[config.mk]
export PLATFORM = asap7
export DESIGN_NAME = gcd_controller
export DESIGN_NICKNAME = d
export VERILOG_FILES = /design/src/rtl/gcd_pkg.sv /design/src/rtl/gcd_controller.sv
export SDC_FILE = /design/constraint.sdc
export NUM_CORES = 1
export LEC_CHECK = 0
export BUFFER_PORTS_ARGS = -buffer_cell BUFx2_ASAP7_75t_R
export CORE_AREA = 0.5 0.5 4.6 4.8
export CORNER = BC
export DETAILED_ROUTE_END_ITERATION = 10
export DIE_AREA = 0 0 5.1 5.3
export PLACE_DENSITY = 0.68
export SYNTH_ARGS = -nofsm -noshare
export SYNTH_HDL_FRONTEND = slang
export SYNTH_SLANG_ARGS = --single-unit
export TNS_END_PERCENT = 5
[constraint.sdc]
# times in ps, capacitances in fF
create_clock -name clk -period 390 [get_ports clk]
set_input_delay 117 -clock clk [delete_from_list [all_inputs] [get_ports clk]]
set_output_delay 117 -clock clk [all_outputs]
set_load 3 [all_outputs]
[src/rtl/gcd_pkg.sv]
// Shared definitions for the subtractive GCD block: controller state encoding
// and the operand-mux select values used by both controller and datapath.
package gcd_pkg;

    typedef enum logic [2:0] {
        IDLE = 3'd0,
        LOAD = 3'd1,
        RUN  = 3'd2,
        DONE = 3'd3,
        ERR  = 3'd4
    } gcd_state_e;

    localparam logic MUX_SEL_INPUT = 1'b0;
    localparam logic MUX_SEL_DIFF  = 1'b1;

endpackage

[src/rtl/gcd_controller.sv]
// Sequencer for the subtractive GCD datapath: load, iterate until equal,
// commit the result, with an iteration watchdog that aborts to an error state.
module gcd_controller
    import gcd_pkg::*;
#(
    parameter int ITER_W   = 4,
    parameter int MAX_ITER = 15
) (
    input  logic              clk,
    input  logic              reset,
    input  logic              start,
    input  logic              notEqual,
    input  logic              lessThan,
    output logic              x_sel,
    output logic              y_sel,
    output logic              x_write,
    output logic              y_write,
    output logic              d_write,
    output logic              busy,
    output logic              done,
    output logic              error,
    output logic [ITER_W-1:0] iter_count
);

    localparam logic [ITER_W-1:0] ITER_LIMIT = ITER_W'(MAX_ITER);

    gcd_state_e state_q;
    gcd_state_e state_d;
    logic       iter_clr;
    logic       iter_inc;

    // NOTE: every signal driven here gets a default first, so no path through
    // the case statement can leave one unassigned and infer a latch.
    always_comb begin
        state_d  = state_q;
        x_sel    = MUX_SEL_INPUT;
        y_sel    = MUX_SEL_INPUT;
        x_write  = 1'b0;
        y_write  = 1'b0;
        d_write  = 1'b0;
        busy     = 1'b1;
        done     = 1'b0;
        iter_clr = 1'b0;
        iter_inc = 1'b0;
        case (state_q)
            IDLE: begin
                busy = 1'b0;
                if (start) begin
                    state_d  = LOAD;
                    iter_clr = 1'b1;
                end
            end
            LOAD: begin
                x_write = 1'b1;
                y_write = 1'b1;
                state_d = RUN;
            end
            RUN: begin
                if (!notEqual) begin
                    d_write = 1'b1;
                    state_d = DONE;
                end else if (iter_count == ITER_LIMIT) begin
                    // Watchdog wins over both subtract branches.
                    state_d = ERR;
                end else if (lessThan) begin
                    y_sel    = MUX_SEL_DIFF;
                    y_write  = 1'b1;
                    iter_inc = 1'b1;
                end else begin
                    x_sel    = MUX_SEL_DIFF;
                    x_write  = 1'b1;
                    iter_inc = 1'b1;
                end
            end
            DONE: begin
                done    = 1'b1;
                state_d = IDLE;
            end
            ERR: begin
                done    = 1'b1;
                state_d = IDLE;
            end
            default: state_d = IDLE;
        endcase
    end

    always_ff @(posedge clk or negedge reset) begin
        if (!reset) begin
            state_q    <= IDLE;
            iter_count <= '0;
            error      <= 1'b0;
        end else begin
            state_q <= state_d;
            if (iter_clr) begin
                iter_count <= '0;
                error      <= 1'b0;
            end else begin
                if (iter_inc && iter_count != '1) iter_count <= iter_count + 1'b1;
                if (state_d == ERR) error <= 1'b1;
            end
        end
    end

endmodule
Word level (Yosys, flattened, before mapping). Index checks and enable logic that the tools add are counted.

Input bits: 5. Word-level logic and storage cells: 43. Bits in registers: 8. Output and inout bits: 12.

Reduce and logical (&&, ||, !) cells: 5. Add/subtract/negate cells: 1. Equal/unequal tests: 7. Muxes and demuxes: 27.

Operator list (count): 2-to-1 mux 1 bit (19); 2-to-1 mux 3 bit (3); one-hot mux 3 bit (3 select lines) (1); 2-to-1 mux 4 bit (2); == test 3 x 2 -> 1 bit (second input constant) (2); == test 3 bit (second input constant) (2); adder 4 x 1 -> 4 bit (second input constant) (1); == test 4 bit (second input constant) (1); != test 4 bit (second input constant) (1); one-hot mux 1 bit (2 select lines) (2); nonzero test 2 bit (2); == test 3 x 1 -> 1 bit (second input constant) (1); logical NOT 3 bit (1); OR reduction 2 bit (1); logical AND 1 bit (1).

Longest topological paths before layout. Gate-level depths: netlist of the first run.

Word-level depth: 7. Depth in mapped cells: 4. Mapped depth without buffers: 4.

Least setup slack after synthesis of the first run. Ideal clock, no wire load.

Path type: in2out. Start: input port notEqual. End: output port x_write. Arrival: 191.4 ps. Path buffers: 0. Stages on the path: 3. Data required time: 273.0 ps. Path slack: 81.6 ps. Cell sequence: AND4x2 > AND3x4 > OR2x2.

Cells in the longest elaborated chain, start to end: 2.

Ends and longest elaborated chain: from (decl) (line gcd_controller.sv:12) `input logic notEqual,`; 2-to-1 mux 1 bit (line gcd_controller.sv:59) `if (!notEqual) begin`; one-hot mux 1 bit (2 select lines) (line gcd_controller.sv:45) `case (state_q)`; to (decl) (line gcd_controller.sv:16) `output logic x_write,`.

Every way passes these cells.

Worst setup path after layout of the first run. Same ends and word-level chain as after synthesis.

==> flow_summary.yaml, run 1 <==
run_status:
  status: "completed"
pwr:
  vdd_ir_drop_max_mv: 4.28
  p_int_mw: 0.0803
  sequentialPowerShare: 0.320
  power.density_nw_per_um2: 15100
  combinationalPowerShare: 0.536
  power_leakage_nw: 4.29
  swShare: 0.438
  p_sw_mw: 0.0626
  power_frac_clock: 0.144
finish:
  syn_to_final_growth_pct: 37.4
  drive_gt1_frac: 0.408
  fin_nets: 83
  multiInputGateArea_um2: 3.28
  seq_area_um2: 3.03
  layout.cells.non_filler: 106
  diodes: 0
  fill_cells: 107
yosys:
  syn_inst: 50
  ys_seq_area_frac: 0.442
  syn_area_um2: 6.87
  syn_area_per_cell_um2: 0.137
  ys_warn_count: 1
  ys_seq_elements: 8
  ys_types: 19
die:
  io_pins: 17
  die-area_um2: 27.0
  start_util: 0.419
  fp.dieW_um: 5.10
  die_y_um: 5.30
  core_um2: 16.4
  rows: 15
job:
  maxCapViolCount: 0
routing:
  wl_per_cell_um: 1.13
  drc_errors: 0
  wl_um: 120
  drt_first_pass_iters: 1
  wirelength_m2_um: 40
  drt_iter0_markers: 0
  drtAntennaViolNets: 0
  m3_length_um: 61
  via_count: 543
  route.m4.wl_um: 10
  vias_per_cell: 5.12
timing:
  post-route-min-period_ps: 331
  fmax_mhz: 3020
  worstMarginPinSlew_ps: 42.9
  final.setup.tns_ps: 0
  setup_ws_ps: 59.1
  setup_violations: 0
  fin_hold_ws_ps: 38.9
  finalHoldViolCount: 0
  maxSlewViolCount: 0
  slew_headroom: 0.866
  finalClockSkew_ps: 1.37
  period_share: 0.849
  rsz0062_at_grt: "false"
setup_path:
  arrival_ps: 214
  reg2reg_slack_ps: 228
  worstPathBufferInverterCount: 2
  critical-path-top-delay-family: "simple AND/OR/NAND/NOR gates"
  critPathLaunchType: "input pin"
  crit_top_cell: "BUFx2"
  crit_type: "input pin to output port"
  crit_path_cell_trace: "BUFx2, AND4x2, AND3x4, OR2x2, BUFx2"
  critPathMaxFanout: 5
  cpPeakStageDelay_ps: 33
  required_ps: 273
  cp_slowest_cell: "AND4x2"
  cp-end-kind: "output port"
clock_tree:
  clk_latency_ps: 28
  cts_hold_buf: 0
  numCtsBuffers: 3
  clkTransAtPathRegs_ps: 11
  cts_tree: "built"
  cts_resized: 0
  cts_buffer_depth: 2
  clock-sinks: 8
  clockRootBuffer: "BUFx2"
  postCtsSetupBuffers: 0
  ctsHtreeMaxLevel: 1
global_routing:
  grt_pass1_vias: 503
  track_usage: 0.0648
  grt-ovfl-total: 0
  grt_pass1_wl_um: 198
  grt_max_degree: 9
placement:
  dp.cells: 103
  dpl.hpwl_um: 97.6
  gp_congestion: 0.482
  io_buffers: 16
  pre_cts_slack_ps: 59.1
hold_path:
  hold_path_class: "flop to flop"
## cell usage after synthesis
cell type | number | area share
INVx1 | 9 | 0.057
DFFASRHQNx1 | 8 | 0.44
AND3x1 | 3 | 0.038
NOR2x1 | 3 | 0.038
OR2x2 | 3 | 0.038
OR4x1 | 3 | 0.045
AND2x2 | 2 | 0.025
AND3x4 | 2 | 0.059
AND4x2 | 2 | 0.034
AO21x1 | 2 | 0.025
AOI211x1 | 2 | 0.051
AOI21x1 | 2 | 0.034
INVx2 | 2 | 0.017
OR3x1 | 2 | 0.025
AND4x1 | 1 | 0.015
NAND2x1 | 1 | 0.013
OA21x2 | 1 | 0.015
OAI22x1 | 1 | 0.021
TIEHIx1 | 1 | 0.0064
## logic make-up after synthesis
| kind of cell | count (synthesis) | share of synthesized area |
|---|---|---|
| compound gates | 8 | 0.146 |
| buf+inv | 11 | 0.0743 |
| flops | 8 | 0.442 |
| other cells | 1 | 0.00637 |
| simple gates | 22 | 0.331 |
## cells in the final DEF (no fill, tap or decap), types with 3 or more instances in the layout
master,synthesis,layout
DFFASRHQNx1,8,8
INVx1,9,9
TIEHIx1,1,8
AND3x1,3,3
OR2x2,3,3
BUFx2,0,19
OR4x1,3,3
NOR2x1,3,3
## power groups by stage
stage                     Clock, mW  Combinational [mW]  Sequential (mW)
after floorplan                   0              0.0576           0.0450
after global placement            0              0.0767           0.0460
after detailed placement          0              0.0771           0.0461
after CTS                    0.0211              0.0773           0.0457
after global routing         0.0223              0.0802           0.0464
final                        0.0206              0.0765           0.0458
## sequential cells by signal, indices dropped and copies added, names as in the netlist
| register | cells |
|---|---|
| iter_count | 4 |
| state_q | 3 |
| error | 1 |
## metrics by stage
| step | power (mW) | instance area [µm²] | utilization |
|---|---|---|---|
| floorplan | 0.103 | 7.17 | - |
| global placement | 0.123 | 9.21 | 0.562 |
| detailed placement | 0.123 | 9.21 | 0.562 |
| CTS | 0.144 | 9.43 | 0.575 |
| global route | 0.149 | 9.43 | 0.575 |
| finish | 0.143 | 9.43 | 0.575 |
## routing by layer
layer	GRT usage	up-vias	part of all wire
M1	-	213	-
M2	0.129	283	0.33
M3	0.120	32	0.51
M4	0.0283	15	0.083
M5	0.0449	0	0.058
M6	0	0	0
M7	0	-	0
## area by class of cell
class,instances,area share
sequential,8,0.321
inverter,11,0.0541
multi-input combinational,30,0.348
tie,8,0.0371
tap,30,0.0927
timing repair buffer,16,0.124
clock buffer,3,0.0232
## worst paths after layout
path,endpoint,from,depth (start not counted)
min in group asynchronous,state_q[2]$_DFF_PN0_,reset,1
hold reg to reg,error$_DFFE_PN0P_,error$_DFFE_PN0P_,1
max in group asynchronous,iter_count[1]$_DFFE_PN0P_,reset,1
setup / recovery,x_write,notEqual,5
hold / removal,error$_DFFE_PN0P_,error$_DFFE_PN0P_,1
setup reg to reg,error$_DFFE_PN0P_,state_q[2]$_DFF_PN0_,4
## worst register-to-register path, delay by kind of cell (launching register included)
kind            cells  stage delay [ps]
compound gates      1               13
simple gates        2               68
buf+inv             1               12
flops               1               55
Note: power is estimated with default switching activity, not from simulation.
==> run 2: changes to the inputs <==
- ABC_AREA: not set -> 1
- CORE_AREA: 0.5 0.5 4.6 4.8 -> not set
- CORE_MARGIN: not set -> 0.5
- CORE_UTILIZATION: not set -> 51
- DIE_AREA: 0 0 5.1 5.3 -> not set
- PLACE_DENSITY: 0.68 -> 0.78
- clock period: 390 -> 330 ps (I/O delays scaled with it)
==> run 2 against run 1 <==
Compared with the run above:
- synthesized area up 22%
- total power rose by 75%
- worst setup slack got worse by 11 ps
- sequential cell count unchanged
- sequential power increased by 49%
- sequential share of layout area fell by 4.2 points
- clock skew increased by 0.38 ps
- core utilization grew 14 points
- final cell count grew 11%
- count of clock-buffer cells in the layout is the same
- synthesized cell count grew 28%
- critical path type is now flop to output port
- largest power group unchanged
==> flow_summary.yaml, run 2 <==
hold_path:
  holdPathStages: 1
  hold_start: "error$_DFFE_PN0P_"
  hold_path_class: "flop to flop"
  holdPathEnd: "error$_DFFE_PN0P_"
setup_path:
  cp-end-kind: "output port"
  required_ps: 231
  r2r_start: "state_q[1]$_DFF_PN0_"
  crit_type: "flop to output port"
  r2r_cells: 5
  reg2reg_slack_ps: 165
  worstReg2RegEnd: "iter_count[0]$_DFFE_PN0P_"
  critPathMaxFanout: 4
  critPathLaunchType: "flop"
  arrival_ps: 183
die:
  io_pins: 17
  die-area_um2: 25.5
  core_um2: 15.1
  start_util: 0.553
  rows: 14
  die_y_um: 5.05
  fp.dieW_um: 5.05
timing:
  setup_violations: 0
  finalHoldViolCount: 0
  finalClockSkew_ps: 1.75
  final.setup.tns_ps: 0
  period_share: 0.853
  post-route-min-period_ps: 282
  slew_headroom: 0.827
  worstMarginPinSlew_ps: 55.5
  fmax_mhz: 3550
  rsz0062_at_grt: "false"
  maxSlewViolCount: 0
global_routing:
  track_usage: 0.0812
  grt_pass1_vias: 606
  grt-ovfl-total: 0
  grt_max_degree: 9
  grt_pass1_wl_um: 231
finish:
  syn_to_final_growth_pct: 30.0
  largest_reg_flops: 4
  diodes: 0
  final_common_cell: "BUFx2"
  fin_nets: 97
  top_register: "iter_count"
  final_cell_mix: "BUFx2 (19), NAND2x1 (12), INVx1 (10)"
  drive_gt1_frac: 0.356
  reg_top3: "iter_count (4), state_q (3), error (1)"
clock_tree:
  cts_buffer_depth: 2
  cts_tree: "built"
  numCtsBuffers: 3
  ctsHtreeMaxLevel: 1
  clockRootBuffer: "BUFx2"
  clk_latency_ps: 27
  cts_resized: 0
  postCtsSetupBuffers: 0
  clkTransAtPathRegs_ps: 10
  clock-sinks: 8
  cts_hold_buf: 0
pwr:
  fin_total_pwr_mw: 0.251
  vdd_ir_drop_max_mv: 5.08
  power.density_nw_per_um2: 23100
  power_leakage_nw: 5.41
yosys:
  synth_common_cells: "NAND2x1 (12), INVx1 (10), DFFASRHQNx1 (8)"
  ys_seq_elements: 8
  synth_most_common_cell: "NAND2x1"
  post-synth-top-area-cell: "DFFASRHQNx1"
  syn_inst: 64
  synth_flop_cell: "DFFASRHQNx1"
  syn_area_um2: 8.35
  ys_warn_count: 1
  netlist.area_leader.share: 0.363
  ys_async_sr_fraction: 1.00
  syn_area_per_cell_um2: 0.131
  ys_seq_area_frac: 0.363
  synth_area_leaders: "DFFASRHQNx1 (36%), NAND2x1 (13%), NOR2x1 (7.3%)"
  ys_types: 20
routing:
  wirelength_m2_um: 49
  m3_length_um: 59
  wl_um: 129
  drtAntennaViolNets: 0
  vias_per_cell: 4.99
  route.m4.wl_um: 12
  wl_per_cell_um: 1.09
  drt_iter0_markers: 3
  drt_first_pass_iters: 2
  via_count: 589
  drc_errors: 0
placement:
  gp_congestion: 0.497
  dpl.hpwl_um: 113
  io_buffers: 16
run_status:
  status: "completed"
job:
  maxCapViolCount: 0
run 2: cell families after synthesis:
kind of cell	Yosys count	synth area share
XOR/XNOR	2	0.0384
buffers and inverters	12	0.0698
AND/OR/NAND/NOR	32	0.412
other	1	0.00524
flip-flops	8	0.363
AO/OA/AOI/OAI	9	0.112
run 2: metrics by stage:
step / worst slack, ps / hold WS, ps / instance area, µm² / utilization / cells
finish: 48.4 / 40.6 / 10.9 / 0.719 / 118
floorplan: 78.1 / 38.3 / 8.66 / - / 71
detailed placement: 49.1 / 40.2 / 10.6 / 0.705 / 115
CTS: 46.7 / 40.4 / 10.9 / 0.719 / 118
global placement: 49.4 / 39.9 / 10.6 / 0.705 / 115
global route: 40.8 / 41.0 / 10.9 / 0.719 / 118
run 2: final cells by class:
type                            count  area (µm²)
Inverter                           12       0.583
Tap cell                           28       0.816
Sequential cell                     8        3.03
Multi-Input combinational cell     43        4.69
Timing Repair Buffer               16        1.17
Clock buffer                        3       0.219
Fill cell                          97        4.24
Tie cell                            8       0.350
run 2: worst max path at each step:
stage,startpoint,to,slack (ps)
floorplan,notEqual,x_sel,78
global placement,notEqual,x_sel,49
detailed placement,notEqual,y_sel,49
CTS,state_q[2]$_DFF_PN0_,x_write,47
global route,state_q[2]$_DFF_PN0_,x_write,41
finish,state_q[2]$_DFF_PN0_,x_write,48
run 2: where the power goes:
part	switching (mW)	internal [mW]	leakage [nW]	total [mW]
Combinational	0.0914	0.0666	4.43	0.158
Sequential	0.0214	0.0470	0.859	0.0684
Clock	0.0120	0.0122	0.130	0.0242
run 2: routing by layer:
metal  GRT usage  up-vias  part of all wire
M4        0.0242       11             0.093
M3         0.143       32              0.46
M5        0.0539        0             0.062
M2         0.184      308              0.38
M1             -      238                 -
M7             0        -                 0
M6             0        0                 0
run 2: critical path, cell delays in order (launching register included):
cell,delay (ps)
DFFASRHQNx1,57
NAND2x2,21
NOR2x2,13
NAND2x2,15
NOR2x1,14
AO21x1,18
BUFx2,17
==> run 3: changes to the inputs <==
- CORE_MARGIN: 0.5 -> not set
==> run 3 against run 2 <==
Compared with the run above:
- die area increased by 44%
- core utilization unchanged
- maximum frequency decreased by 0.53%
- first-iteration DRC count unchanged
- non-clock buffer count unchanged
- register-to-register slack about the same
- count of clock-buffer cells in the layout unchanged
- clock skew decreased by 0.098 ps
- hold slack improved by 0.54 ps
- worst setup slack got worse by 1.5 ps
- wire length increased by 10%
- critical endpoint is now x_sel
- largest cell class unchanged
==> flow_summary.yaml, run 3 (same netlist as run 2, synthesis figures left out) <==
run_status:
  status: "completed"
pwr:
  power.density_nw_per_um2: 23200
  power_leakage_nw: 5.41
  vdd_ir_drop_max_mv: 4.87
placement:
  dpl.hpwl_um: 120
  gp_congestion: 0.489
  io_buffers: 16
  dp.cells: 115
  placed_cell_area_um2: 10.6
  pre_cts_slack_ps: 47.0
setup_path:
  cp-end-kind: "output port"
  r2r_cells: 5
  cp_slowest_cell: "AND3x1"
  r2r_start: "state_q[1]$_DFF_PN0_"
  critical-path-top-delay-family: "buffers and inverters"
  cpPeakStageDelay_ps: 22
  worstReg2RegEnd: "iter_count[1]$_DFFE_PN0P_"
  critPathLaunchType: "input pin"
  required_ps: 231
  critPathMaxFanout: 4
  reg2reg_slack_ps: 163
  arrival_ps: 184
  crit_path_cell_trace: "BUFx2, INVx1, NOR3x1, AND3x1, BUFx2"
  crit_top_cell: "BUFx2"
  crit_type: "input pin to output port"
  worstPathBufferInverterCount: 3
job:
  maxCapViolCount: 0
clock_tree:
  clock-sinks: 8
  clk_latency_ps: 28
  numCtsBuffers: 3
  cts_resized: 0
  ctsHtreeMaxLevel: 1
  clockRootBuffer: "BUFx2"
  postCtsSetupBuffers: 0
  clkTransAtPathRegs_ps: 11
  cts_tree: "built"
  cts_buffer_depth: 2
  cts_hold_buf: 0
finish:
  largest_reg_flops: 4
  postLayoutCoreUtil: 0.719
  fill_cells: 102
  top_register: "iter_count"
  layout.cells.non_filler: 118
  stdcell_area_um2: 10.9
  syn_to_final_growth_pct: 30.0
  final_cell_mix: "BUFx2 (19), NAND2x1 (12), INVx1 (10)"
  reg_top3: "iter_count (4), state_q (3), error (1)"
  drive_gt1_frac: 0.356
  fin_nets: 97
  final_common_cell: "BUFx2"
  diodes: 0
global_routing:
  grt_pass1_vias: 587
  grt_max_degree: 9
  track_usage: 0.0554
  grt-ovfl-total: 0
  grt_pass1_wl_um: 239
routing:
  via_count: 605
  vias_per_cell: 5.13
  wl_um: 142
  wirelength_m2_um: 56
  drt_iter0_markers: 3
  wl_per_cell_um: 1.20
  drc_errors: 0
  route.m4.wl_um: 12
  drt_first_pass_iters: 2
  drtAntennaViolNets: 0
  m3_length_um: 63
die:
  rows: 14
  start_util: 0.553
  fp.dieW_um: 6.05
  die_y_um: 6.05
  io_pins: 17
  die-area_um2: 36.6
  core_um2: 15.1
hold_path:
  holdPathEnd: "error$_DFFE_PN0P_"
  hold_path_class: "flop to flop"
  holdPathStages: 1
  hold_start: "error$_DFFE_PN0P_"
timing:
  post-route-min-period_ps: 283
  slew_headroom: 0.829
  final.setup.tns_ps: 0
  setup_violations: 0
  setup_ws_ps: 46.9
  finalClockSkew_ps: 1.65
  fmax_mhz: 3530
  period_share: 0.858
  rsz0062_at_grt: "false"
  maxSlewViolCount: 0
  finalHoldViolCount: 0
  worstMarginPinSlew_ps: 54.7
run 3: cell counts in the layout (fill, tap and decap cells not counted):
No cell type changed its count.
run 3: final cells by class:
| cell class | instances | area, µm² | area share |
|---|---|---|---|
| multi-input combinational | 43 | 4.69 | 0.432 |
| inverter | 12 | 0.583 | 0.0537 |
| clock buffer | 3 | 0.219 | 0.0201 |
| sequential | 8 | 3.03 | 0.279 |
| tap | 28 | 0.816 | 0.0752 |
| tie | 8 | 0.350 | 0.0322 |
| timing repair buffer | 16 | 1.17 | 0.107 |
run 3: worst reg2reg max path: cells and delay by family (launching register included):
kind / cells / stage delay (ps)
AND/OR/NAND/NOR: 4 / 67
flip-flops: 1 / 62
AO/OA/AOI/OAI: 1 / 24
run 3: per-layer routing:
| layer | global-route usage | up-vias | share of wire |
|---|---|---|---|
| M6 | 0 | 0 | 0 |
| M4 | 0.0251 | 12 | 0.085 |
| M5 | 0.0380 | 0 | 0.070 |
| M1 | - | 238 | - |
| M2 | 0.117 | 327 | 0.39 |
| M3 | 0.0951 | 28 | 0.44 |
| M7 | 0 | - | 0 |
run 3: per-stage QoR:
stage / hold WS, ps / total power [mW]
5_1_grt: 41.6 / 0.261
4_1_cts: 40.9 / 0.253
2_1_floorplan: 38.3 / 0.196
6_report: 41.1 / 0.252
3_5_place_dp: 40.8 / 0.228
3_3_place_gp: 39.8 / 0.227
run 3: how the worst max path moves through the flow:
| stage | from | to | slack, ps | depth (start not counted) |
|---|---|---|---|---|
| after global placement | notEqual | x_sel | 49 | 5 |
| after detailed placement | notEqual | x_sel | 47 | 5 |
| after global routing | state_q[2]$_DFF_PN0_ | x_write | 42 | 6 |
| after floorplan | notEqual | x_sel | 78 | 3 |
| after CTS | notEqual | x_sel | 46 | 5 |
| final | notEqual | x_sel | 47 | 5 |
run 3: where the power goes:
part           internal (mW)  switching, mW
sequential            0.0469         0.0215
combinational         0.0667         0.0917
clock                 0.0122         0.0128
total                  0.126          0.126
